`src/rtl/bank_rtn_tx_if.sv`:
```
// Read-return interface of one SRAM bank: controller response side in, crossbar return side out.
// master is the transmitter block; slave is whatever sits around it (bank controller + crossbar).
// ROB_WIDTH falls back to 8 when the surrounding build does not define it.
`ifndef ROB_WIDTH
`define ROB_WIDTH 8
`endif

interface bank_rtn_tx_if #(
  parameter int DEPTH = 4,
  parameter int ROB_W = `ROB_WIDTH
);
  localparam int CW = $clog2(DEPTH) + 1;

  // bank controller response side
  logic             sram_rsp_valid;
  logic             sram_rsp_ready;
  logic [1:0]       sram_rsp_chl_id;
  logic [ROB_W-1:0] sram_rsp_rob_id;
  logic [127:0]     sram_rsp_data;

  // crossbar return side
  logic             d_bank_valid;
  logic             d_bank_enable;
  logic [1:0]       d_bank_chl_id;
  logic [ROB_W-1:0] d_bank_rob_id;
  logic [127:0]     d_bank_data;

  // status
  logic [CW-1:0]    fifo_cnt;
  logic             err_bad_chl;

  modport master (
    input  sram_rsp_valid, sram_rsp_chl_id, sram_rsp_rob_id, sram_rsp_data,
    output sram_rsp_ready,
    output d_bank_valid, d_bank_chl_id, d_bank_rob_id, d_bank_data,
    input  d_bank_enable,
    output fifo_cnt, err_bad_chl
  );

  modport slave (
    output sram_rsp_valid, sram_rsp_chl_id, sram_rsp_rob_id, sram_rsp_data,
    input  sram_rsp_ready,
    input  d_bank_valid, d_bank_chl_id, d_bank_rob_id, d_bank_data,
    output d_bank_enable,
    input  fifo_cnt, err_bad_chl
  );
endinterface

```
`src/rtl/bank_rtn_tx.sv`:
```
// Per-bank read-return transmitter: FIFO of read responses feeding a registered d_bank_* beat.
// Latency: accept in N -> d_bank_valid in N+2 (N+1 when BANK_RTN_BYPASS_EN is defined and the path is idle).
// Backpressure: d_bank_* frozen while valid & !enable; sram_rsp_ready depends only on the FIFO count register.
`ifndef ROB_WIDTH
`define ROB_WIDTH 8
`endif

module bank_rtn_tx #(
  parameter int DEPTH = 4,
  parameter int ROB_W = `ROB_WIDTH
) (
  input  logic           clk,
  input  logic           rst,
  bank_rtn_tx_if.master  io
);

  localparam int PW = $clog2(DEPTH);
  localparam int CW = PW + 1;

  typedef struct packed {
    logic [1:0]       chl;
    logic [ROB_W-1:0] rob;
    logic [127:0]     dat;
  } beat_t;

  // storage and state
  beat_t         mem_q [DEPTH];
  logic [PW-1:0] wr_ptr_q, wr_ptr_d;
  logic [PW-1:0] rd_ptr_q, rd_ptr_d;
  logic [CW-1:0] cnt_q, cnt_d;
  logic          out_vld_q, out_vld_d;
  beat_t         out_q, out_d;
  logic          err_q, err_d;

  // per-cycle decisions
  beat_t in_beat;
  logic  rdy;
  logic  acc;
  logic  legal;
  logic  out_free;
  logic  fifo_empty;
  logic  push;
  logic  pop;
  logic  byp;

  assign in_beat    = {io.sram_rsp_chl_id, io.sram_rsp_rob_id, io.sram_rsp_data};

  // Ready comes from the count register alone, so a full FIFO stays not-ready
  // in the cycle it pops; the freed slot is offered one cycle later.
  assign rdy        = (cnt_q != CW'(DEPTH));
  assign acc        = io.sram_rsp_valid & rdy;
  assign legal      = (io.sram_rsp_chl_id != 2'd3);
  assign out_free   = ~out_vld_q | io.d_bank_enable;
  assign fifo_empty = (cnt_q == '0);

`ifdef BANK_RTN_BYPASS_EN
  // An idle path lets a legal beat skip the FIFO; with an empty FIFO this cannot reorder.
  assign byp        = acc & legal & fifo_empty & out_free;
`else
  assign byp        = 1'b0;
`endif

  // Channel 3 beats are consumed (handshake completes) but never stored.
  assign push       = acc & legal & ~byp;
  assign pop        = out_free & ~fifo_empty;

  // Next-state for pointers, count, output register and the sticky error flag.
  always_comb begin
    wr_ptr_d  = wr_ptr_q;
    rd_ptr_d  = rd_ptr_q;
    cnt_d     = cnt_q;
    out_vld_d = out_vld_q;
    out_d     = out_q;
    err_d     = err_q | (acc & ~legal);

    if (push) begin
      wr_ptr_d = wr_ptr_q + PW'(1);
    end
    if (pop) begin
      rd_ptr_d = rd_ptr_q + PW'(1);
    end

    case ({push, pop})
      2'b10:   cnt_d = cnt_q + CW'(1);
      2'b01:   cnt_d = cnt_q - CW'(1);
      default: cnt_d = cnt_q;
    endcase

    // FIFO head has priority over the bypass beat; the bypass is only taken
    // when the FIFO is empty, so both never compete in practice. When nothing
    // loads, only valid drops and the payload keeps its last value.
    if (pop) begin
      out_vld_d = 1'b1;
      out_d     = mem_q[rd_ptr_q];
    end else if (byp) begin
      out_vld_d = 1'b1;
      out_d     = in_beat;
    end else if (out_free) begin
      out_vld_d = 1'b0;
    end
  end

  // Control state and output register, synchronously cleared by rst.
  always_ff @(posedge clk) begin
    if (rst) begin
      wr_ptr_q  <= '0;
      rd_ptr_q  <= '0;
      cnt_q     <= '0;
      out_vld_q <= 1'b0;
      out_q     <= '0;
      err_q     <= 1'b0;
    end else begin
      wr_ptr_q  <= wr_ptr_d;
      rd_ptr_q  <= rd_ptr_d;
      cnt_q     <= cnt_d;
      out_vld_q <= out_vld_d;
      out_q     <= out_d;
      err_q     <= err_d;
    end
  end

  // Payload storage; stale entries after reset are unreachable because the count is zero.
  always_ff @(posedge clk) begin
    if (push) begin
      mem_q[wr_ptr_q] <= in_beat;
    end
  end

  assign io.sram_rsp_ready = rdy;
  assign io.d_bank_valid   = out_vld_q;
  assign io.d_bank_chl_id  = out_q.chl;
  assign io.d_bank_rob_id  = out_q.rob;
  assign io.d_bank_data    = out_q.dat;
  assign io.fifo_cnt       = cnt_q;
  assign io.err_bad_chl    = err_q;

endmodule

```
`src/flat_wrapper.sv`:
```
// flat-port wrapper written by rule: the top's interface ports become plain ports
module bank_rtn_tx_flat 
#(
  parameter int DEPTH = 4,
  parameter int ROB_W = `ROB_WIDTH
)
  (clk, rst, io_sram_rsp_valid, io_sram_rsp_chl_id, io_sram_rsp_rob_id, io_sram_rsp_data, io_sram_rsp_ready, io_d_bank_valid, io_d_bank_chl_id, io_d_bank_rob_id, io_d_bank_data, io_d_bank_enable, io_fifo_cnt, io_err_bad_chl);
  bank_rtn_tx_if #(.DEPTH(DEPTH), .ROB_W(ROB_W)) io_i ();
  input  logic clk;
  input  logic rst;
  input wire logic [$bits(io_i.sram_rsp_valid)-1:0] io_sram_rsp_valid;
  input wire logic [$bits(io_i.sram_rsp_chl_id)-1:0] io_sram_rsp_chl_id;
  input wire logic [$bits(io_i.sram_rsp_rob_id)-1:0] io_sram_rsp_rob_id;
  input wire logic [$bits(io_i.sram_rsp_data)-1:0] io_sram_rsp_data;
  output wire logic [$bits(io_i.sram_rsp_ready)-1:0] io_sram_rsp_ready;
  output wire logic [$bits(io_i.d_bank_valid)-1:0] io_d_bank_valid;
  output wire logic [$bits(io_i.d_bank_chl_id)-1:0] io_d_bank_chl_id;
  output wire logic [$bits(io_i.d_bank_rob_id)-1:0] io_d_bank_rob_id;
  output wire logic [$bits(io_i.d_bank_data)-1:0] io_d_bank_data;
  input wire logic [$bits(io_i.d_bank_enable)-1:0] io_d_bank_enable;
  output wire logic [$bits(io_i.fifo_cnt)-1:0] io_fifo_cnt;
  output wire logic [$bits(io_i.err_bad_chl)-1:0] io_err_bad_chl;
  assign io_i.sram_rsp_valid = io_sram_rsp_valid;
  assign io_i.sram_rsp_chl_id = io_sram_rsp_chl_id;
  assign io_i.sram_rsp_rob_id = io_sram_rsp_rob_id;
  assign io_i.sram_rsp_data = io_sram_rsp_data;
  assign io_sram_rsp_ready = io_i.sram_rsp_ready;
  assign io_d_bank_valid = io_i.d_bank_valid;
  assign io_d_bank_chl_id = io_i.d_bank_chl_id;
  assign io_d_bank_rob_id = io_i.d_bank_rob_id;
  assign io_d_bank_data = io_i.d_bank_data;
  assign io_i.d_bank_enable = io_d_bank_enable;
  assign io_fifo_cnt = io_i.fifo_cnt;
  assign io_err_bad_chl = io_i.err_bad_chl;
  bank_rtn_tx #(.DEPTH(DEPTH), .ROB_W(ROB_W)) u_core (.clk(clk), .rst(rst), .io(io_i));
endmodule
```
`config.mk`:
```
export PLATFORM = asap7
export DESIGN_NAME = bank_rtn_tx_flat
export DESIGN_NICKNAME = d
export VERILOG_FILES = /design/src/rtl/bank_rtn_tx_if.sv /design/src/rtl/bank_rtn_tx.sv /design/src/flat_wrapper.sv
export SDC_FILE = /design/constraint.sdc
export NUM_CORES = 1
export LEC_CHECK = 0
export BUFFER_PORTS_ARGS = -buffer_cell BUFx4_ASAP7_75t_R
export CORE_MARGIN = 1
export CORE_UTILIZATION = 55
export CORNER = BC
export DETAILED_ROUTE_END_ITERATION = 8
export PLACE_DENSITY = 0.87
export SLEW_MARGIN = 10
export SYNTH_ARGS = -nofsm -noshare
export SYNTH_HDL_FRONTEND = slang
export SYNTH_SLANG_ARGS = --single-unit
```
`constraint.sdc`:
```
# times in ps, capacitances in fF
create_clock -name clk -period 190 [get_ports clk]
set_clock_uncertainty 15 [all_clocks]
set_input_delay 0 -clock clk [delete_from_list [all_inputs] [get_ports clk]]
set_output_delay 0 -clock clk [all_outputs]
set_load 1 [all_outputs]
```
# [Yosys cells after proc, flatten, opt, wreduce, memory -nomap -nowiden]
# Memory sizes are Yosys's and may differ from the RTL's. A register that Yosys moved wholly into a read port is not among the register bits.
# Index checks and enable logic that the tools add are counted.
[op_classes] reduce_logical=3 add_sub_neg=4 n_bitwise=9 eq_ne=4 n_mux=5
[ops] op="$pmux W3 S2" n=1
[ops] op="$add A2 B1 Y2 const B" n=2
[ops] op="$and A1 B1 Y1" n=4
[ops] op="$mux W1" n=4
[ops] op="$reduce_bool A2 Y1" n=2
[ops] op="$add A3 B1 Y3 const B" n=1
[ops] op="$logic_not A3 Y1" n=1
[ops] op="$ne A3 B3 Y1 const B" n=1
[ops] op="$not A1 Y1" n=3
[ops] op="$sub A3 B1 Y3 const B" n=1
[ops] op="$eq A2 B1 Y1 const B" n=1
[ops] op="$eq A2 B2 Y1 const B" n=1
[ops] op="$ne A2 B2 Y1 const B" n=1
[ops] op="$or A1 B1 Y1" n=2
[word_totals] register_bits=9 word_cells=31 memories=1 ramBits=552 output_inout_bits=144 input_bits=142
[mem_list] memory="u_core.mem_q" depth=4 word_bits=138 read_ports=1 rd_clocked_by_memory_dff=1 wr=1 line_no="bank_rtn_tx.sv:27" source="beat_t mem_q [DEPTH];"

# [Longest topological paths before layout]
# Gate-level depths: netlist of the first run.
[depth] word_depth=5 depth_mapped=8 ltp_nobuf=4

# [Worst setup path after synthesis of the first run]
# OpenSTA, ideal clock, no wires.
[synth_path] kind="register -> register" startpoint="register u_core.out_vld_q, in the netlist u_core.io.d_bank_valid" endpoint="register, netlist name u_core.io.d_bank_data[101]" arrival_time_ps=185.0 stages_incl_launch_ff=8 path_buffers=4 slack_ps=-25.2 t_required_ps=159.8 synth_period_minus_slack_ps=215.2 setup_time_ps=15.2 cell_sequence="DFFHQNx1 OR2x2 BUFx2 NAND2x1 BUFx2 BUFx2 BUFx2 OA211x2"
[synth_between] elab_chain_len=3
[synth_lines] element="from (decl)" line_no="bank_rtn_tx.sv:31" source="logic out_vld_q, out_vld_d;"
[synth_lines] element="from (signal assigned)" line_no="bank_rtn_tx.sv:116" source="out_vld_q <= out_vld_d;"
[synth_lines] element="$not A1 Y1" line_no="bank_rtn_tx.sv:53" source="assign out_free = ~out_vld_q | io.d_bank_enable;"
[synth_lines] element="$or A1 B1 Y1" line_no="bank_rtn_tx.sv:53"
[synth_lines] element="$and A1 B1 Y1" line_no="bank_rtn_tx.sv:65" source="assign pop = out_free & ~fifo_empty;"
# No other way between the ends.
# A chain may end at the register's enable or synchronous reset.

# [Worst setup path after layout of the first run]
[layout_path] startpoint="register u_core.cnt_q[0], in the netlist u_core.io.fifo_cnt[0]" endpoint="memory u_core.mem_q[2][110] (netlist bit)"
[layout_between] elab_chain_len=5
[layout_lines] element="from (decl)" line_no="bank_rtn_tx.sv:30" source="logic [CW-1:0] cnt_q, cnt_d;"
[layout_lines] element="from (signal assigned)" line_no="bank_rtn_tx.sv:115" source="cnt_q <= cnt_d;"
[layout_lines] element="$ne A3 B3 Y1" line_no="bank_rtn_tx.sv:50" source="assign rdy = (cnt_q != CW'(DEPTH));"
[layout_lines] element="$and A1 B1 Y1" line_no="bank_rtn_tx.sv:51" source="assign acc = io.sram_rsp_valid & rdy;"
[layout_lines] element="$and A1 B1 Y1" line_no="bank_rtn_tx.sv:64" source="assign push = acc & legal & ~byp;"
[layout_lines] element="$mux W1" line_no="bank_rtn_tx.sv:124" source="if (push) begin"
[layout_lines] element="$mux W1 (not written as such)" line_no="bank_rtn_tx.sv:125" source="mem_q[wr_ptr_q] <= in_beat;"
[layout_lines] element="to (decl)" line_no="bank_rtn_tx.sv:27"
# No other way between the ends.

==> impl_metrics.csv, run 1 <==
group,metric,value,unit
die,ioPinCount,286,
route,wl_per_cell,2.69,um
setup_path,cp_top_family,"simple AND/OR/NAND/NOR gates",
setup_path,end_kind,"flop",
setup_path,slowest_delay,47,ps
timing,worstMarginPinSlew,82.1,ps
yosys,yosys_warnings,1,
setup_path,critical_path_buf_inv_count,2,
setup_path,reg2reg_slack,-30,ps
grt,grt_max_degree,66,
grt,grt_first_pass_wirelength,20500,um
grt,grt_overflow_total,0,
clock_network,cts.htree.levels,2,
power_and_ir_drop,p_leak,0.403,uW
hold_path,holdCritPathClass,"primary input to flop",
timing,finalHoldViolCount,0,
timing,rsz0062_at_grt,"yes",
setup_path,cp-start-kind,"flop",
grt,grt_pass1_vias,38200,
route,drtIter0Drc,1211,
yosys,synth_flop_cell,"DFFHQNx1",
status,status,"finished, violations left",
route,first_pass_iters,5,
yosys,yosysUniqueCellTypes,27,
yosys,postSynthCellCount,3911,
setup_path,cp.arrival,270,ps
yosys,synth.ff_latch_count,699,
cells_and_area,multi_input_area,206,um^2
grt,track_usage,16.2,%
setup_path,cp_cell_sequence,"AND2x4 -> AO221x2 -> OR3x4 -> BUFx6f -> BUFx12f -> AO21x1",
route,routed_wl,14300,um
clock_network,clockBufferDepth,3,
cells_and_area,area_growth,28.2,%
cells_and_area,layout-drive-gt1-share,40.9,%
timing,fmax,4.55,GHz
job,maxCapViolCount,0,
status,violations,"setup timing",
die,fp.dieH,31.3,um
route,ant_nets,0,
placement,gp_congestion,0.572,
yosys,synth-async-reset-ratio,0,%
setup_path,crit_type,"flop to flop",
route,vias_per_cell,8.05,
clock_network,clock_latency,73,ps
die,dieArea,978,um^2
setup_path,path_max_fanout,18,
setup_path,cp.required,240,ps
die,die_x,31.3,um
cells_and_area,regArea,204,um^2
die,start_util,55.3,%
setup_path,cpMaxStageDelayCell,"OR3x4",
placement,hpwl,7530,um
clock_network,cts_buffers,37,
route,drcViolationCount,0,
yosys,yosysTopAreaCell,"DFFHQNx1",
timing,setup_viol,699,
cells_and_area,n_antenna_cell,0,
yosys,synthTopCellsByArea,"DFFHQNx1 43%, AO21x1 12%, AND4x1 9.0%, OA211x2 6.9%, INVx1 6.5%",
die,core,852,um^2
placement,io_buffers,285,
die,rows,108,
clock_network,cts.sinks,699,
clock_network,cts_tree,"done",
power_and_ir_drop,vdd_drop_max,13.7,mV
cells_and_area,nets,5137,
route,routed-via-count,42600,
timing,slew_headroom,74.3,%
cells_and_area,utilization,71.0,%
timing,layout_min_cycle_time,220,ps
yosys,syn-num-nets,4053,
timing,finalSetupTns,-12490,ps
timing,fin_ws,-29.8,ps
yosys,seq_area_frac_synth,43.2,%
timing,timing.final.max_slew_violations,0,
timing,period_share,116,%
clock_network,clk_pin_slew_worst_paths,19,ps
yosys,netlist_area,472,um^2
cells_and_area,nFillCells,2967,
yosys,synth_top_area_share,43.2,%
power_and_ir_drop,p_per_area,40600,nW/um^2
placement,post-place-ws,-22.5,ps
yosys,synth_area_per_cell,0.121,um^2
clock_network,root_buffer,"BUFx8",
[cell type report]
class | instances | area share (%)
timing repair buffer | 1440 | 23.2
tap | 271 | 1.31
sequential | 699 | 33.7
multi-input combinational | 2117 | 34.1
inverter | 700 | 5.08
clock buffer | 56 | 2.34
clock inverter | 9 | 0.251
[tightest hold or removal path: stages]
cell    delay [ps]
BUFx2           10
BUFx2           12
BUFx2           12
BUFx4           17
BUFx2           13
BUFx2           14
AND4x1          12
AO21x1          12
[layer usage]
layer	global-route usage, %	wire, um
M2	35.4	4120
M3	35.4	7300
M4	3.71	2260
M5	4.04	576
M6	0	2
M7	0	0
[logic make-up (layout without fill, tap and decap cells)]
family                 Yosys count  count (layout)  share of synthesized area (%)
AO/OA/AOI/OAI                 1149            1149                           23.8
buffers and inverters         1099            2205                           13.3
XOR/XNOR                         2               2                         0.0680
AND/OR/NAND/NOR                962             966                           19.6
flip-flops                     699             699                           43.2
[Yosys cell counts, types with 3 or more instances]
| cell type | count |
|---|---|
| OA211x2 | 278 |
| INVx1 | 699 |
| AND3x1 | 60 |
| BUFx2 | 354 |
| BUFx6f | 36 |
| AOI21x1 | 3 |
| AO21x1 | 624 |
| OA21x2 | 141 |
| AO21x2 | 100 |
| AND2x2 | 4 |
| AND4x1 | 414 |
| OR3x1 | 57 |
| NOR2x1 | 86 |
| BUFx3 | 6 |
| BUFx4f | 3 |
| OR3x2 | 3 |
| NAND2x1 | 196 |
| DFFHQNx1 | 699 |
| OR4x1 | 139 |
[registers in the layout, summed over array words and instances, names as in the netlist]
register and count:
u_core.mem_q 552, u_core.io.d_bank_data 128, u_core.io.d_bank_rob_id 8, u_core.io.fifo_cnt 3, u_core.io.d_bank_chl_id 2, u_core.rd_ptr_q 2
u_core.wr_ptr_q 2, u_core.io.d_bank_valid 1, u_core.io.err_bad_chl 1
[report_power, final]
group / total (uW) / leakage (uW) / internal [uW] / switching [uW]
Combinational: 10500 / 0.277 / 5710 / 4810
Sequential: 9900 / 0.111 / 8940 / 958
Clock: 4160 / 0.0148 / 2110 / 2050
[timing repair]
item / in CTS / in global routing
hold endpoints to repair: 637 / 0
pin swaps: 16 / 35
setup buffers: 5 / 32
gates cloned: 12 / 35
setup endpoints to repair: 687 / 700
resized for setup: 46 / 138
hold buffers: 817 / 0
[per-stage QoR]
stage	area (um^2)	total power [uW]	hold slack [ps]	instances
after floorplan	473	17000	-20.3	3911
after global placement	510	19100	1.81	4328
after detailed placement	510	19200	2.19	4328
after CTS	589	23600	0.0269	5227
after global routing	605	25100	0.0324	5292
final	605	24600	1.33	5292
[worst paths after layout]
| path | start | end | cells after the start |
|---|---|---|---|
| min | io_sram_rsp_data[53] | u_core.mem_q[2][53] | 8 |
| max reg2reg | u_core.io.fifo_cnt[0] | u_core.mem_q[2][110] | 6 |
| max | u_core.io.fifo_cnt[0] | u_core.mem_q[2][110] | 6 |
| min reg2reg | u_core.mem_q[0][79] | u_core.mem_q[0][79] | 2 |
[placed cells by master (no fill, tap or decap), types with 5 or more instances in the layout]
cell type  netlist  layout
BUFx4            0     294
NOR2x1          86      86
OR3x1           57      57
AO21x1         624     624
OA211x2        278     278
NAND2x1        196     192
AO21x2         100     100
INVx1          699     695
AND4x1         414     414
BUFx12f          0      63
AND3x1          60      59
OR4x1          139     139
BUFx2          354     827
DFFHQNx1       699     695
BUFx16f          0      38
BUFx8            0       6
BUFx4f           3      20
BUFx3            6     105
BUFx24           0       5
OA21x2         141     141
BUFx6f          36     133
Power figures use the tool's default switching activity.
==> run 2, diff against run 1 <==
ABC_CLOCK_PERIOD_IN_PS = 190   (was default)
RECOVER_POWER = 100   (was default)
==> impl_metrics.csv, run 2 (synthesized netlist as in run 1, its figures left out) <==
group,metric,value,unit
cells_and_area,largest_reg_flops,552,
die,start_util,55.3,%
placement,io_buffers,285,
route,ant_nets,0,
route,wl_per_cell,2.69,um
route,vias_per_cell,8.07,
setup_path,end_kind,"flop",
cells_and_area,area_growth,28.2,%
cells_and_area,mostFrequentLayoutCells,"829 x BUFx2, 695 x INVx1, 695 x DFFHQNx1, 624 x AO21x1, 414 x AND4x1",
route,routed_wl,14300,um
timing,setup_viol,698,
setup_path,crit_type,"flop to flop",
grt,grt_first_pass_wirelength,20500,um
grt,top_usage_layer,"M3",
power_and_ir_drop,vdd_drop_max,13.7,mV
timing,fmax,4.55,GHz
setup_path,cp.required,240,ps
hold_path,worstHoldPathCells,8,
grt,grtUsagem3,35.4,%
power_and_ir_drop,p_per_area,40600,nW/um^2
setup_path,cp.arrival,270,ps
cells_and_area,n_antenna_cell,0,
setup_path,path_max_fanout,18,
grt,grt_pass1_vias,38200,
timing,rsz0062_at_grt,"yes",
clock_network,clockBufferDepth,3,
clock_network,clk_pin_slew_worst_paths,19,ps
placement,gp_congestion,0.572,
timing,timing.final.max_slew_violations,0,
clock_network,cts.sinks,699,
clock_network,root_buffer,"BUFx8",
timing,slew_headroom,72.1,%
status,violations,"setup timing",
route,first_pass_iters,5,
placement,hpwl,7530,um
timing,layout_min_cycle_time,220,ps
die,fp.dieH,31.3,um
die,core,852,um^2
job,maxCapViolCount,0,
cells_and_area,final_common_cell,"BUFx2",
route,drcViolationCount,0,
power_and_ir_drop,p_leak,0.403,uW
timing,period_share,116,%
grt,grtUsagem4,3.71,%
grt,grt_max_degree,66,
grt,grt_use_m2,35.4,%
die,die_x,31.3,um
route,drtIter0Drc,1214,
timing,worstMarginPinSlew,89.4,ps
cells_and_area,utilization,71.0,%
status,status,"finished, violations left",
setup_path,cp-start-kind,"flop",
cells_and_area,top_register,"u_core.mem_q",
cells_and_area,layout-drive-gt1-share,40.9,%
cells_and_area,nets,5137,
grt,track_usage,16.2,%
clock_network,cts_tree,"done",
clock_network,clock_latency,73,ps
timing,finalHoldViolCount,0,
die,ioPinCount,286,
setup_path,r2r_cells,6,
clock_network,cts_buffers,37,
grt,grt_overflow_total,0,
clock_network,cts.htree.levels,2,
timing,fin_ws,-29.6,ps
hold_path,holdCritPathClass,"primary input to flop",
route,routed-via-count,42700,
cells_and_area,fin_area,605,um^2
die,rows,108,
placement,place_area,510,um^2
die,dieArea,978,um^2
## run 2: cell types whose count changed in the layout (fill, tap and decap cells not counted)
cell,delta
BUFx2,+2
BUFx3,-2
## run 2: cell type report
cell class,count,area [um^2]
tap,271,7.90
clock inverter,9,1.52
clock buffer,56,14.2
multi-input combinational,2117,206
inverter,700,30.7
fill,2967,247
sequential,699,204
timing repair buffer,1440,140
## run 2: critical path, cell delays in order (launching register included)
cell and delay [ps]:
DFFHQNx1 41, AND2x4 19, AO221x2 31, OR3x4 47
BUFx6f 19, BUFx12f 14, AO21x1 18
## run 2: path summary, 6_finish.rpt
kind | slack [ps] | to | from
max | -30 | u_core.mem_q[2][110] | u_core.io.fifo_cnt[0]
max reg2reg | -30 | u_core.mem_q[2][110] | u_core.io.fifo_cnt[0]
min reg2reg | 30 | u_core.mem_q[0][79] | u_core.mem_q[0][79]
min | 1 | u_core.mem_q[2][53] | io_sram_rsp_data[53]
## run 2: metal layers
metal | part of all wire, % | up-vias | wire, um
M1 | - | 15500 | -
M6 | 0.014 | 0 | 2
M4 | 16 | 523 | 2260
M5 | 4.1 | 4 | 583
M2 | 29 | 22200 | 4120
M3 | 51 | 4478 | 7290
M7 | 0 | - | 0
## run 2: power by group
part           internal, uW  switching (uW)  total [uW]
combinational          5700            4810       10500
clock                  2110            2050        4160
sequential             8940             958        9900
total                 16800            7820       24600
## run 2: timing repair
item / in CTS / in global routing
setup buffers: 5 / 32
pin swaps: 16 / 35
endpoints found under the setup margin: 687 / 700
resized for setup: 46 / 138
hold buffers: 817 / 0
endpoints found under the hold margin: 637 / 0
cloned: 12 / 35
## run 2: stage by stage
stage	TNS, ps	setup slack (ps)	hold slack (ps)	power, uW	cells
after floorplan	-7795	-16.9	-20.3	17000	3911
after global placement	-8927	-23.5	1.81	19100	4328
after detailed placement	-10100	-22.5	2.19	19200	4328
after CTS	-8239	-19.5	0.0269	23600	5227
after global routing	-14655	-30.7	0.0324	25100	5292
final	-12488	-29.6	1.34	24600	5292
==> run 3, diff against run 2 <==
CORE_UTILIZATION = 47   (was 55)
PLACE_DENSITY = 0.77   (was 0.87)
SLEW_MARGIN = default   (was 10)
==> impl_metrics.csv, run 3 (synthesized netlist as in run 1, its figures left out) <==
group,metric,value,unit
timing,layout_min_cycle_time,225,ps
die,fp.dieH,33.7,um
placement,gp_congestion,0.569,
setup_path,reg2reg_slack,-35,ps
timing,rsz0062_at_grt,"yes",
grt,grtUsagem4,2.64,%
cells_and_area,top_register,"u_core.mem_q",
clock_network,cts.htree.levels,2,
route,drcViolationCount,0,
clock_network,clock_latency,75,ps
grt,grt_use_m2,30.3,%
job,maxCapViolCount,0,
power_and_ir_drop,p_sw,7440,uW
timing,timing.final.max_slew_violations,0,
cells_and_area,layout.cells.non_filler,5336,
cells_and_area,mostFrequentLayoutCells,"914 x BUFx2, 694 x INVx1, 694 x DFFHQNx1, 624 x AO21x1, 414 x AND4x1",
timing,fin_ws,-34.7,ps
grt,top_usage_layer,"M2",
power_and_ir_drop,p_int,16600,uW
placement,io_buffers,285,
route,vias_per_cell,7.56,
cells_and_area,final_common_cell,"BUFx2",
route,routed-via-count,40400,
hold_path,min-delay-start,"io_sram_rsp_data[86]",
setup_path,worstReg2RegStart,"u_core.io.fifo_cnt[1]",
power_and_ir_drop,pwr-share-seq,41.0,%
route,wl_m4,1580,um
route,routed_wl,12800,um
grt,grtUsagem3,27.8,%
clock_network,cts_buffers,37,
cells_and_area,nets,5158,
timing,finalHoldViolCount,0,
timing,worstMarginPinSlew,126,ps
power_and_ir_drop,vdd_drop_max,18.1,mV
power_and_ir_drop,swShare,31.0,%
grt,grt_first_pass_wirelength,19400,um
setup_path,path_max_fanout,31,
grt,grt_max_degree,63,
clock_network,cts_tree,"done",
grt,track_usage,13.0,%
die,core,1000,um^2
clock_network,clk_pin_slew_worst_paths,15,ps
grt,grt_pass1_vias,36000,
timing,period_share,118,%
timing,setup_viol,693,
route,wl_m2,4430,um
cells_and_area,area_growth,26.9,%
status,status,"finished, violations left",
cells_and_area,n_antenna_cell,0,
route,wl_m3,6510,um
setup_path,cp-startpoint,"u_core.io.fifo_cnt[1]",
clock_network,root_buffer,"BUFx8",
setup_path,cp-start-kind,"flop",
power_and_ir_drop,comb_power_share,41.6,%
clock_network,cts.sinks,699,
die,ioPinCount,286,
power_and_ir_drop,fin_total_pwr,24000,uW
timing,slew_headroom,60.7,%
route,drtIter0Drc,941,
power_and_ir_drop,p_per_area,40100,nW/um^2
clock_network,clockBufferDepth,3,
power_and_ir_drop,clock_power_share,17.4,%
route,ant_nets,0,
grt,grt_overflow_total,0,
power_and_ir_drop,p_leak,0.387,uW
placement,hpwl,7670,um
die,dieArea,1130,um^2
status,violations,"setup timing",
die,rows,117,
setup_path,cp.arrival,276,ps
placement,dpl.cell_count,4335,
timing,fmax,4.45,GHz
setup_path,cp.required,241,ps
route,first_pass_iters,4,
hold_path,holdCritPathClass,"primary input to flop",
route,wl_per_cell,2.40,um
cells_and_area,largest_reg_flops,552,
setup_path,crit_type,"flop to flop",
cells_and_area,layout-drive-gt1-share,41.3,%
die,start_util,47.2,%
die,die_x,33.7,um
setup_path,end_kind,"flop",
-- run 3: cell types whose count changed in the layout (fill, tap and decap cells not counted), sizes merged --
cell and delta:
AND3 -1, OR3 -1, BUF +24
-- run 3: through the flow --
| step | hold WS (ps) | setup TNS, ps | setup WS, ps | utilization, % | instance area (um^2) |
|---|---|---|---|---|---|
| after global routing | 0.0185 | -15756 | -34.9 | 59.9 | 598 |
| after global placement | 1.01 | -14492 | -31.8 | 50.8 | 508 |
| after CTS | -57.6 | -10431 | -23.2 | 59.1 | 590 |
| final | 3.60 | -13373 | -34.7 | 59.9 | 598 |
| after floorplan | -20.3 | -7795 | -16.9 | - | 473 |
| after detailed placement | 1.27 | -15023 | -31.9 | 50.8 | 508 |
-- run 3: power by group through the flow --
stage / registers [uW] / clock network, uW / logic, uW
2_1_floorplan: 9930 / 0 / 7090
3_3_place_gp: 10000 / 0 / 9050
3_5_place_dp: 10000 / 0 / 9100
4_1_cts: 9830 / 4170 / 9580
5_1_grt: 9920 / 4330 / 10400
6_report: 9840 / 4180 / 9990
-- run 3: critical path, cell delays in order, from the launching register on --
cell and delay [ps]:
DFFHQNx2 43, AND2x4 17, AOI211x1 25, BUFx6f 25, BUFx10 27, AND4x1 22
AO21x2 17
-- run 3: repair_timing --
item,CTS,global route
hold buffers,883,24
setup buffers,5,14
pin swaps,8,17
hold endpoints to repair,668,36
gates resized for setup,24,58
setup endpoints to repair,698,698
cloned,5,5
-- run 3: final timing paths --
kind                     endpoint  depth (start not counted)
min reg2reg  u_core.mem_q[0][117]                          2
max reg2reg   u_core.mem_q[1][89]                          6
min           u_core.mem_q[1][86]                          8
max           u_core.mem_q[1][89]                          6
-- run 3: cell type report --
type / count / area [um^2]
repair buffers: 1463 / 133
multi-input cells: 2115 / 206
clock buffers: 57 / 14.5
fillers: 4502 / 401
well taps: 293 / 8.54
clock inverters: 9 / 1.37
inverters: 700 / 30.7
flip-flops and latches: 699 / 204
-- run 3: metal layers --
layer	vias to the layer above	part of all wire, %
M4	286	12
M3	3143	51
M6	0	0
M5	2	2.1
M7	-	0
M1	15500	-
M2	21400	35
